$ cat src/rtl/hazard_forward_unit.sv
// Operand forwarding and load-use hazard unit between ID and EX.
// One hfu_src_resolve instance per source operand; tags for EX/MEM/WB shift every cycle.
module hfu_src_resolve #(
   parameter int XLEN   = 32,
   parameter bit FWD_EN = 1'b1
) (
   input  logic            id_valid,
   input  logic [4:0]      rs_addr,
   input  logic [XLEN-1:0] rs_data,
   input  logic            ex_live,
   input  logic [4:0]      ex_rd,
   input  logic            ex_load,
   input  logic            mem_live,
   input  logic [4:0]      mem_rd,
   input  logic            wb_live,
   input  logic [4:0]      wb_rd,
   input  logic [XLEN-1:0] ex_result,
   input  logic [XLEN-1:0] mem_result,
   input  logic [XLEN-1:0] wb_result,
   output logic [1:0]      sel,
   output logic [XLEN-1:0] opnd,
   output logic            hazard
);
   logic m_ex, m_mem, m_wb;

   // live() already excludes rd==0, so an x0 source can never match
   assign m_ex  = id_valid & ex_live  & (ex_rd  == rs_addr);
   assign m_mem = id_valid & mem_live & (mem_rd == rs_addr);
   assign m_wb  = id_valid & wb_live  & (wb_rd  == rs_addr);

   always_comb begin
      sel    = 2'b00;
      opnd   = rs_data;
      hazard = 1'b0;
      if (FWD_EN) begin
         hazard = m_ex & ex_load;
         if (m_ex) begin
            sel  = 2'b01;
            opnd = ex_result;
         end else if (m_mem) begin
            sel  = 2'b10;
            opnd = mem_result;
         end else if (m_wb) begin
            sel  = 2'b11;
            opnd = wb_result;
         end
      end else begin
         hazard = m_ex | m_mem | m_wb;
      end
   end
endmodule

module hazard_forward_unit #(
   parameter int XLEN    = 32,
   parameter int NUM_SRC = 2,
   parameter bit FWD_EN  = 1'b1
) (
   input  logic                    clk,
   input  logic                    rst_n,
   input  logic                    id_valid,
   input  logic [5*NUM_SRC-1:0]    id_rs_addr,
   input  logic [XLEN*NUM_SRC-1:0] id_rs_data,
   input  logic [4:0]              id_rd_addr,
   input  logic                    id_rd_we,
   input  logic                    id_is_load,
   input  logic [XLEN-1:0]         ex_result,
   input  logic [XLEN-1:0]         mem_result,
   input  logic [XLEN-1:0]         wb_result,
   input  logic                    flush,
   output logic                    stall,
   output logic                    ex_valid,
   output logic [XLEN*NUM_SRC-1:0] ex_operand,
   output logic [2*NUM_SRC-1:0]    fwd_sel
);
   typedef struct packed {
      logic       valid;
      logic [4:0] rd;
      logic       we;
      logic       is_load;
   } tag_t;

   // tag_pipe[0]=EX, [1]=MEM, [2]=WB
   tag_t [2:0]                   tag_pipe;
   logic [2:0]                   live;
   logic [NUM_SRC-1:0][XLEN-1:0] res_op;
   logic [NUM_SRC-1:0][XLEN-1:0] op_q;
   logic [NUM_SRC-1:0]           hazard;

   for (genvar s = 0; s < 3; s++) begin : g_live
      assign live[s] = tag_pipe[s].valid & tag_pipe[s].we & (tag_pipe[s].rd != 5'd0);
   end

   for (genvar i = 0; i < NUM_SRC; i++) begin : g_src
      hfu_src_resolve #(.XLEN(XLEN), .FWD_EN(FWD_EN)) u_src (
         .id_valid   (id_valid),
         .rs_addr    (id_rs_addr[5*i +: 5]),
         .rs_data    (id_rs_data[XLEN*i +: XLEN]),
         .ex_live    (live[0]),
         .ex_rd      (tag_pipe[0].rd),
         .ex_load    (tag_pipe[0].is_load),
         .mem_live   (live[1]),
         .mem_rd     (tag_pipe[1].rd),
         .wb_live    (live[2]),
         .wb_rd      (tag_pipe[2].rd),
         .ex_result  (ex_result),
         .mem_result (mem_result),
         .wb_result  (wb_result),
         .sel        (fwd_sel[2*i +: 2]),
         .opnd       (res_op[i]),
         .hazard     (hazard[i])
      );
   end

   assign stall      = ~flush & (|hazard);
   assign ex_valid   = tag_pipe[0].valid;
   assign ex_operand = op_q;

   always_ff @(posedge clk or negedge rst_n) begin
      if (!rst_n) begin
         tag_pipe <= '0;
         op_q     <= '0;
      end else begin
         tag_pipe[2] <= tag_pipe[1];
         tag_pipe[1] <= tag_pipe[0];
         if (flush || stall) begin
            tag_pipe[0] <= '0;
         end else begin
            tag_pipe[0] <= {id_valid, id_rd_addr, id_rd_we, id_is_load};
            if (id_valid) op_q <= res_op;
         end
      end
   end
endmodule

$ cat config.mk
export PLATFORM = asap7
export DESIGN_NAME = hazard_forward_unit
export DESIGN_NICKNAME = d
export VERILOG_FILES = /design/src/rtl/hazard_forward_unit.sv
export SDC_FILE = /design/constraint.sdc
export NUM_CORES = 1
export LEC_CHECK = 0
export ABC_AREA = 1
export BUFFER_PORTS_ARGS = -buffer_cell BUFx4_ASAP7_75t_R
export CAP_MARGIN = 10
export CORE_MARGIN = 2.5
export CORE_UTILIZATION = 60
export CORNER = BC
export DETAILED_ROUTE_END_ITERATION = 10
export PLACE_DENSITY_LB_ADDON = 0.12
export SLEW_MARGIN = 5
export SYNTH_ARGS = -nofsm -noshare
export SYNTH_HDL_FRONTEND = slang
export SYNTH_SLANG_ARGS = --single-unit
$ cat constraint.sdc
# times in ps, capacitances in fF
create_clock -name clk -period 470 [get_ports clk]
set_input_delay 0 -clock clk [delete_from_list [all_inputs] [get_ports clk]]
set_output_delay 0 -clock clk [all_outputs]
set_load 3 [all_outputs]
==> summary.txt, run 1 <==
Status
  – Status: completed

Worst setup path
  – Worst Reg2Reg Path Length in Cells: 10
  – WP data arrival: 392 ps
  – CP required: 470 ps
  – Worst-path maximum fanout: 34
  – Reg2reg setup slack: 88 ps
  – CP Launch Type: register
  – Reg2reg start: tag_pipe[6]
  – Crit Reg-Reg Endpoint: ex_operand[42]
  – CP Class: register to output port
  – Worst setup EP type: output port

Timing
  – Final Cycle Share: 0.8347
  – RSZ-0062 raised after global routing: no
  – Actual slew at the worst max-slew pin: 205.2 ps
  – Hold Fails Final Rpt: 0
  – Peak Freq: 2549 MHz
  – Worst setup margin: 77.71 ps
  – Slew HR: 0.3588
  – Tmin final: 392.3 ps
  – Final Slew Violations: 0
  – Setup_tns: 0 ps
  – Fin Hold WS: 0.8197 ps
  – Final Setup Violations: 0
  – Clock skew: 3.766 ps

Synth
  – Async set or reset register ratio after synthesis: 1.000
  – Distinct cells, synth: 25
  – Cell taking the most area after synthesis: DFFASRHQNx1
  – Ys flop type: DFFASRHQNx1
  – Largest cells by area after synthesis: DFFASRHQNx1 (27%), OAI21x1 (24%), NAND3x1 (17%), INVx1 (6.6%), NOR2x1 (4.9%)
  – Post-synth top area share: 0.2682
  – Seq/Total Area, Yosys: 0.2682
  – Yosys warnings: 1
  – Synthesis-stage register bit count: 86
  – Post-synthesis cell area: 121.6 sq um
  – Post-synthesis cell count: 952
  – Avg Inst Size Synth: 0.1277 sq um

Global routing
  – Tot GR Track Use: 0.1272
  – Vias in the first global route: 10582
  – Remaining Overflow, GRT: 0
  – First-pass GRT wire length: 5891 um
  – Largest net degree at the start of global routing: 66

Clocking
  – Clock sinks: 86
  – Reg clk slew, reported paths: 22 ps
  – H-tree depth: 3
  – TritonCTS buffer count: 9
  – CTS tree: built
  – Clock Path Buffers: 2
  – Worst-Skew Late Latency: 50 ps
  – CTS Hold Bufs: 270
  – Post-CTS setup buffers: 0
  – # resized after CTS: 0
  – Clock Root Buffer: BUFx4

Job
  – Max Cap Viol: 0

Detailed routing
  – Vias after detailed routing: 11599
  – Routed wire per std cell: 2.518 um
  – Remaining DRCs: 0
  – Detailed Route WL: 4218 um
  – DR vias/cell: 6.925
  – Post-route ant nets: 0
  – First-pass DRT Iterations: 6
  – Drt first-iter violations: 192

Place
  – GPL Wtd Cong: 0.5630
  – Detailed Place HPWL: 2574 um
  – DP Worst Slack: 145.5 ps
  – IO buf count: 250

Cells and area
  – Post-synthesis to final-layout area growth: 43.02%
  – Layout Utilization: 0.8925
  – Final-stage net count: 1749
  – Antenna cells: 0
  – Most frequent cells in the layout: BUFx2 (328), BUFx4 (259), OAI21x1 (252)
  – Commonest non-fill, non-tap cell in the layout: BUFx2
  – Share of layout cells above drive strength 1: 0.4374
  – Fill cells: 661

Floorplanning
  – Core Footprint: 194.8 sq um
  – Starting Density: 0.6240
  – DIE WIDTH: 19.23 um
  – Die area: 369.9 sq um
  – Rows: 51
  – I/O Pins: 251
  – Die height: 19.23 um

Pwr
  – P per Cell Area: 5094 nW/um^2
  – LEAKAGE: 96.19 nW
  – Max VDD drop: 2366 uV
  – Total power: 0.0008857 W

Worst hold path
  – Worst hold path class: input pin to asynchronous set/reset pin
through the flow:
step / std cells / area, sq um
after floorplan: 1037 / 125.3
final: 1675 / 173.9
after CTS: 1618 / 169.7
after global routing: 1675 / 173.9
after detailed placement: 1332 / 148.1
after global placement: 1332 / 148.1
state kept, by name (all words and copies together) (netlist names):
| register | cells |
|---|---|
| tag_pipe | 21 |
| ex_operand | 64 |
| ex_valid | 1 |
logic make-up after synthesis:
logic type             after synthesis  share of synthesized area
other                                1                  0.0003598
buffers and inverters              253                     0.1240
AO/OA/AOI/OAI                      263                     0.2523
XOR/XNOR                            30                    0.03958
flip-flops                          86                     0.2682
AND/OR/NAND/NOR                    319                     0.3155
critical path, cell delays in order, from the launching register on:
cell         delay, ps
DFFASRHQNx1         56
XNOR2x2             27
NOR2x1              14
NAND3x2             52
INVx1               31
NAND2x2             87
AND2x2              33
BUFx4               21
layout make-up:
type,instances,area (sq um),area share
clock buffers,13,1.633,0.009392
well taps,102,2.974,0.01711
multi-input cells,612,73.91,0.4251
flip-flops and latches,86,32.60,0.1875
inverters,186,8.179,0.04704
repair buffers,587,50.52,0.2906
clock inverters,3,0.2916,0.001677
tie cells,86,3.762,0.02164
layer usage:
| metal | global-route usage | vias up | routed length [um] |
|---|---|---|---|
| M1 | - | 4185 | - |
| M7 | 0 | - | 0 |
| M4 | 0.05393 | 238 | 659 |
| M2 | 0.2490 | 6045 | 1116 |
| M3 | 0.2561 | 1129 | 2071 |
| M5 | 0.06414 | 2 | 371 |
| M6 | 0 | 0 | 0 |
worst max-delay path by stage:
stage / from / endpoint / slack [ps] / depth (start not counted)
floorplan: tag_pipe[12] / ex_operand[41] / 248 / 9
global placement: tag_pipe[6] / ex_operand[52] / 151 / 9
detailed placement: tag_pipe[6] / ex_operand[47] / 146 / 9
CTS: tag_pipe[6] / fwd_sel[1] / 97 / 7
global route: tag_pipe[3] / fwd_sel[1] / 71 / 7
finish: tag_pipe[6] / fwd_sel[1] / 78 / 7
synth_stat cells (11+ instances only):
library cell	count
NOR2x1	68
INVx1	184
OR3x1	33
DFFASRHQNx1	86
OAI21x1	252
AND2x2	12
NAND3x1	131
XOR2x2	18
XNOR2x2	12
NAND2x1	29
OR2x2	32
BUFx2	41
AOI21x1	11
BUFx3	13
power breakdown:
group / internal [W] / switching (W) / total, W
registers: 0.000246 / 0.0000123 / 0.000259
clock network: 0.0000915 / 0.000106 / 0.000198
logic: 0.000210 / 0.000219 / 0.000429
total: 0.000548 / 0.000338 / 0.000886
(Power assumes the default switching activity.)
==> inputs of run 2 (changes only) <==
--- a/config.mk
+++ b/config.mk
@@ -9,7 +9,7 @@
 export BUFFER_PORTS_ARGS = -buffer_cell BUFx4_ASAP7_75t_R
 export CAP_MARGIN = 10
 export CORE_MARGIN = 2.5
-export CORE_UTILIZATION = 60
+export CORE_UTILIZATION = 50
 export CORNER = BC
 export DETAILED_ROUTE_END_ITERATION = 10
 export PLACE_DENSITY_LB_ADDON = 0.12
==> constraint.sdc (replaced) <==
# times in ps, capacitances in fF
create_clock -name clk -period 350 [get_ports clk]
set_input_delay 0 -clock clk [delete_from_list [all_inputs] [get_ports clk]]
set_output_delay 0 -clock clk [all_outputs]
set_load 3 [all_outputs]
==> run 2 against run 1 <==
  * Routed wire length is 7.4% lower
  * Clock power is 33% higher
  * Register-to-register slack worse by 59 ps
  * Largest cell class unchanged
  * Clock-buffer cell count is 1 lower
  * Sequential power is 34% higher
  * Non-clock buffer count is 25 higher
  * Global-route usage is 2.0 points lower
  * Sequential cell count stayed put
==> summary.txt, run 2 (same netlist as run 1, synthesis figures left out) <==
Status
  – Status: completed

Global routing
  – First-pass GRT wire length: 5770 um (-2.1%)
  – Remaining Overflow, GRT: 0 (unchanged)
  – M3 Usage GRT: 0.2123 (-0.04377)
  – Grt peak-use layer: M2
  – Largest net degree at the start of global routing: 66 (unchanged)
  – M2 GRT Util: 0.2147 (-0.03437)
  – Tot GR Track Use: 0.1071 (-0.02008)
  – Vias in the first global route: 10346 (-2.2%)
  – M4 usage: 0.04369 (-0.01024)

Cells and area
  – Most frequent cells in the layout: BUFx2 (339), BUFx4 (259), OAI21x1 (252)
  – Share of layout cells above drive strength 1: 0.4458 (+0.008455)
  – Final-stage net count: 1774 (+1.4%)
  – Fin area: 176.3 sq um (+1.4%)
  – Post-synthesis to final-layout area growth: 45.06%
  – Register Area: 32.60 sq um (unchanged)
  – Largest register FFs: 64 (unchanged)
  – Fill cells: 1283 (+94%)
  – Multi-input gate area: 73.91 sq um (unchanged)
  – Layout Utilization: 0.7368 (-0.1557)
  – Antenna cells: 0 (unchanged)
  – Commonest non-fill, non-tap cell in the layout: BUFx2

Clocking
  – H-tree depth: 3 (unchanged)
  – CTS Hold Bufs: 277 (+2.6%)
  – Clock Path Buffers: 2 (unchanged)
  – Clock sinks: 86 (unchanged)
  – # resized after CTS: 0 (unchanged)
  – Worst-Skew Late Latency: 51 ps (about the same)
  – CTS tree: built
  – Reg clk slew, reported paths: 23 ps (about the same)
  – Clock Root Buffer: BUFx4
  – Post-CTS setup buffers: 0 (unchanged)
  – TritonCTS buffer count: 9 (unchanged)

Timing
  – RSZ-0062 raised after global routing: no
  – Tmin final: 332.9 ps
  – Hold Fails Final Rpt: 0 (unchanged)
  – Peak Freq: 3004 MHz
  – Final Slew Violations: 0 (unchanged)
  – Final Setup Violations: 0 (unchanged)
  – Final Cycle Share: 0.9512
  – Worst setup margin: 17.08 ps (-60.63 ps)
  – Clock skew: 4.098 ps (+0.3315 ps)
  – Actual slew at the worst max-slew pin: 274.4 ps (+69.20 ps)
  – Slew HR: 0.1425 (-0.2163)
  – Setup_tns: 0 ps (unchanged)

Floorplanning
  – Rows: 57 (+12%)
  – Starting Density: 0.5079 (-0.1161)
  – I/O Pins: 251 (unchanged)
  – Die area: 424.0 sq um (+15%)
  – Die height: 20.59 um (+7.1%)
  – Core Footprint: 239.3 sq um (+23%)
  – DIE WIDTH: 20.59 um (+7.1%)

Detailed routing
  – Vias after detailed routing: 11146 (-3.9%)
  – Post-route ant nets: 0 (unchanged)
  – Drt first-iter violations: 149 (-22%)
  – First-pass DRT Iterations: 6 (unchanged)
  – DR vias/cell: 6.514 (-5.9%)
  – Routed wire per std cell: 2.282 um (-9.4%)
  – Remaining DRCs: 0 (unchanged)
  – Detailed Route WL: 3905 um (-7.4%)

Worst setup path
  – Reg2reg setup slack: 29 ps (-59 ps)
  – CP cell instances: XNOR2x2 > NOR2x1 > NAND3x2 > INVx1 > NAND2x2 > BUFx6f > AND2x2 > BUFx4
  – Levels on crit path: 8 (+1)
  – Worst setup EP type: output port
  – CP Launch Type: register
  – CP required: 350 ps (-120 ps)
  – Delay-heaviest family, CP: simple AND/OR/NAND/NOR gates
  – Worst Reg2Reg Path Length in Cells: 11 (+1)
  – CP max-delay cell: DFFASRHQNx1
  – Worst-path maximum fanout: 23 (-32%)
  – CP max stage delay: 54 ps (-33 ps)
  – WP data arrival: 333 ps (-59 ps)
  – Crit Reg-Reg Endpoint: ex_operand[54]
  – CP Class: register to output port
  – Buf/Inv on CP: 3 (+1)
  – Reg2reg start: tag_pipe[12]

Pwr
  – Max VDD drop: 2596 uV (+9.7%)
  – P per Cell Area: 6708 nW/um^2 (+32%)
  – LEAKAGE: 98.63 nW (+2.5%)

Place
  – DP Worst Slack: 73.06 ps (-72.47 ps)
  – IO buf count: 250 (unchanged)
  – GPL Wtd Cong: 0.5505 (-2.2%)
  – Cell Area, Placed: 149.8 sq um (+1.1%)
  – Detailed Place HPWL: 2736 um (+6.3%)

Worst hold path
  – Worst hold path class: input pin to asynchronous set/reset pin

Job
  – Max Cap Viol: 0 (unchanged)
==> run 2: layer usage <==
layer / vias to the layer above / wire length (um)
M7: - / 0
M2: 5904 / 1239
M3: 821 / 1858
M4: 188 / 487
M5: 0 / 319
M6: 0 / 0
M1: 4233 / -
==> run 2: area by class of cell <==
class / count / share of cell area
Multi-Input combinational cell: 612 / 0.4191
Timing Repair Buffer: 612 / 0.2989
Sequential cell: 86 / 0.1849
Inverter: 186 / 0.04638
Tie cell: 86 / 0.02133
Tap cell: 114 / 0.01885
Clock buffer: 12 / 0.008847
Clock inverter: 3 / 0.001736
==> run 2: worst max-delay path by stage <==
stage	slack [ps]	end	start
2_1_floorplan	128	ex_operand[41]	tag_pipe[12]
3_3_place_gp	75	ex_operand[40]	tag_pipe[12]
3_5_place_dp	73	ex_operand[57]	tag_pipe[12]
4_1_cts	16	fwd_sel[1]	tag_pipe[6]
5_1_grt	4	fwd_sel[1]	tag_pipe[6]
6_report	17	fwd_sel[1]	tag_pipe[6]
==> run 2: power breakdown <==
part           internal (W)  leakage (nW)  switching [W]  total (W)
clock              0.000120          1.54       0.000143   0.000263
sequential         0.000331          9.75      0.0000155   0.000346
combinational      0.000286          87.4       0.000287   0.000573
==> run 2: worst register-to-register path, delay by kind of cell (launching register included) <==
kind,cells,stage delay [ps]
AO/OA/AOI/OAI,2,37
AND/OR/NAND/NOR,4,128
XOR/XNOR,1,24
flip-flops,1,54
buffers and inverters,4,64
==> run 2: per-stage QoR <==
step	total power, W	instances	hold WS [ps]
after floorplan	0.0006420	1037	-16.90
after global placement	0.0008188	1357	18.92
after detailed placement	0.0008211	1357	19.03
after CTS	0.001161	1649	-18.49
after global routing	0.001219	1711	0.1176
final	0.001183	1711	0.5962
==> inputs of run 3 (changes only) <==
--- a/config.mk
+++ b/config.mk
@@ -6,12 +6,13 @@
 export NUM_CORES = 1
 export LEC_CHECK = 0
 export ABC_AREA = 1
-export BUFFER_PORTS_ARGS = -buffer_cell BUFx4_ASAP7_75t_R
+export BUFFER_PORTS_ARGS = -buffer_cell BUFx2_ASAP7_75t_R
 export CAP_MARGIN = 10
 export CORE_MARGIN = 2.5
 export CORE_UTILIZATION = 50
 export CORNER = BC
 export DETAILED_ROUTE_END_ITERATION = 10
+export HOLD_SLACK_MARGIN = 8.0
 export PLACE_DENSITY_LB_ADDON = 0.12
 export SLEW_MARGIN = 5
 export SYNTH_ARGS = -nofsm -noshare
==> run 3 against run 2 <==
  * Fmax about the same
  * Sequential cell count unchanged
  * Sequential power about the same
  * Design area up 4.3%
  * Via count up 10%
  * Die area unchanged
  * Global-route usage down 0.099 points
  * Critical path depth up 4
  * Routed wire length up 7.5%
  * Combinational power up 2%
==> summary.txt, run 3 (same netlist as run 1, synthesis figures left out) <==
Detailed routing
  – Post-route ant nets: 0 (unchanged)
  – Detailed Route WL: 4196 um (+7.5%)
  – First-pass DRT Iterations: 4 (-2)
  – Routed wire per std cell: 2.195 um (-3.8%)
  – Vias after detailed routing: 12283 (+10%)
  – DR vias/cell: 6.424 (-1.4%)
  – Drt first-iter violations: 153 (+2.7%)
  – Remaining DRCs: 0 (unchanged)

Timing
  – Hold Fails Final Rpt: 0 (unchanged)
  – Peak Freq: 3005 MHz (about the same)
  – Clock skew: 4.645 ps (+0.5468 ps)
  – Slew HR: 0.3830 (+0.2405)
  – Tmin final: 332.8 ps (-0.1483 ps)
  – RSZ-0062 raised after global routing: no
  – Setup_tns: 0 ps (unchanged)
  – Fin Hold WS: 10.06 ps (+9.461 ps)
  – Actual slew at the worst max-slew pin: 197.4 ps (-76.96 ps)
  – Final Setup Violations: 0 (unchanged)
  – Final Cycle Share: 0.9508 (about the same)
  – Worst setup margin: 17.22 ps (+0.1483 ps)
  – Final Slew Violations: 0 (unchanged)

Pwr
  – Max VDD drop: 2684 uV (+3.4%)
  – LEAKAGE: 100.3 nW (+1.6%)
  – P per Cell Area: 6403 nW/um^2 (-4.6%)

Worst hold path
  – Worst hold path class: input pin to register

Worst setup path
  – Worst setup EP type: register
  – CP required: 387 ps (+37 ps)
  – Worst-path maximum fanout: 27 (+17%)
  – WP data arrival: 370 ps (+37 ps)
  – CP Class: register to register
  – CP Launch Type: register

Floorplanning
  – Starting Density: 0.5079 (unchanged)
  – DIE WIDTH: 20.59 um (unchanged)
  – I/O Pins: 251 (unchanged)
  – Die area: 424.0 sq um (unchanged)
  – Rows: 57 (unchanged)
  – Core Footprint: 239.3 sq um (unchanged)
  – Die height: 20.59 um (unchanged)

Place
  – Detailed Place HPWL: 2726 um (-0.35%)
  – Cell Area, Placed: 142.9 sq um (-4.6%)
  – GPL Wtd Cong: 0.5623 (+2.1%)
  – DP Worst Slack: 73.52 ps (+0.4603 ps)
  – IO buf count: 250 (unchanged)

Cells and area
  – Antenna cells: 0 (unchanged)
  – Post-synthesis to final-layout area growth: 51.31%
  – Largest register FFs: 64 (unchanged)
  – Most frequent cells in the layout: BUFx2 (790), OAI21x1 (252), INVx1 (184)
  – Final-stage net count: 1974 (+11%)
  – Fin area: 183.9 sq um (+4.3%)
  – Commonest non-fill, non-tap cell in the layout: BUFx2
  – Share of layout cells above drive strength 1: 0.5078 (+0.06195)
  – Fill cells: 1168 (-9.0%)
  – Layout Utilization: 0.7685 (+0.03174)

Clocking
  – Clock sinks: 86 (unchanged)
  – Worst-Skew Late Latency: 50 ps (about the same)
  – TritonCTS buffer count: 9 (unchanged)
  – H-tree depth: 3 (unchanged)
  – Clock Path Buffers: 2 (unchanged)
  – Clock Root Buffer: BUFx4
  – CTS tree: built
  – Reg clk slew, reported paths: 22 ps (about the same)

Global routing
  – Vias in the first global route: 10394 (+0.46%)
  – First-pass GRT wire length: 5700 um (-1.2%)
  – Tot GR Track Use: 0.1061 (-0.0009937)
  – Largest net degree at the start of global routing: 66 (unchanged)
  – Remaining Overflow, GRT: 0 (unchanged)

Job
  – Max Cap Viol: 0 (unchanged)

Status
  – Status: completed
## run 3: power breakdown
part,switching [W],internal (W)
combinational,0.000305,0.000277
sequential,0.0000156,0.000331
clock,0.000144,0.000105
## run 3: repair_timing
item                                   in CTS  in global routing
resized for setup                           0                  0
setup buffers                               0                  0
hold buffers                              278                261
endpoints found under the hold margin     100                 72
## run 3: worst paths after layout
path | start | to | slack, ps | cells after the start
hold reg to reg | tag_pipe[15] | tag_pipe[23] | 34 | 1
min in group asynchronous | rst_n | ex_operand[19] | 20 | 6
max in group asynchronous | rst_n | ex_operand[17] | 286 | 7
setup reg to reg | tag_pipe[12] | ex_operand[54] | 17 | 12
setup / recovery | tag_pipe[12] | ex_operand[54] | 17 | 12
hold / removal | ex_result[23] | ex_operand[55] | 10 | 6
## run 3: critical path: stages, from the launching register on
cell         delay, ps
DFFASRHQNx1         54
XOR2x2              25
NAND3x1             18
INVx1               16
NAND3x2             37
NAND2x2             61
OAI21x1             19
BUFx2               17
NOR2x1               8
BUFx2               16
OAI21x1              9
BUFx2               15
BUFx2               13
## run 3: layout make-up
cell class                 count  area, sq um  share of cell area
multi-input combinational    612        73.91              0.4018
clock buffer                  12        1.400            0.007609
inverter                     186        8.194             0.04455
clock inverter                 4       0.3499            0.001902
timing repair buffer         812        60.40              0.3284
sequential                    86        32.60              0.1772
tap                          114        3.324             0.01807
tie                           86        3.762             0.02045
## run 3: metrics by stage
| step | cells | total power [W] |
|---|---|---|
| after floorplan | 1037 | 0.0006420 |
| after global placement | 1357 | 0.0007687 |
| after detailed placement | 1357 | 0.0007709 |
| after CTS | 1651 | 0.001093 |
| after global routing | 1912 | 0.001213 |
| final | 1912 | 0.001178 |
## run 3: layer usage
| metal | up-vias | routed length, um | global-route usage |
|---|---|---|---|
| M1 | 4634 | - | - |
| M3 | 981 | 2047 | 0.2076 |
| M2 | 6440 | 1250 | 0.2103 |
| M6 | 2 | 0 | 0 |
| M4 | 224 | 546 | 0.04197 |
| M7 | - | 4 | 0 |
| M5 | 2 | 347 | 0.06092 |
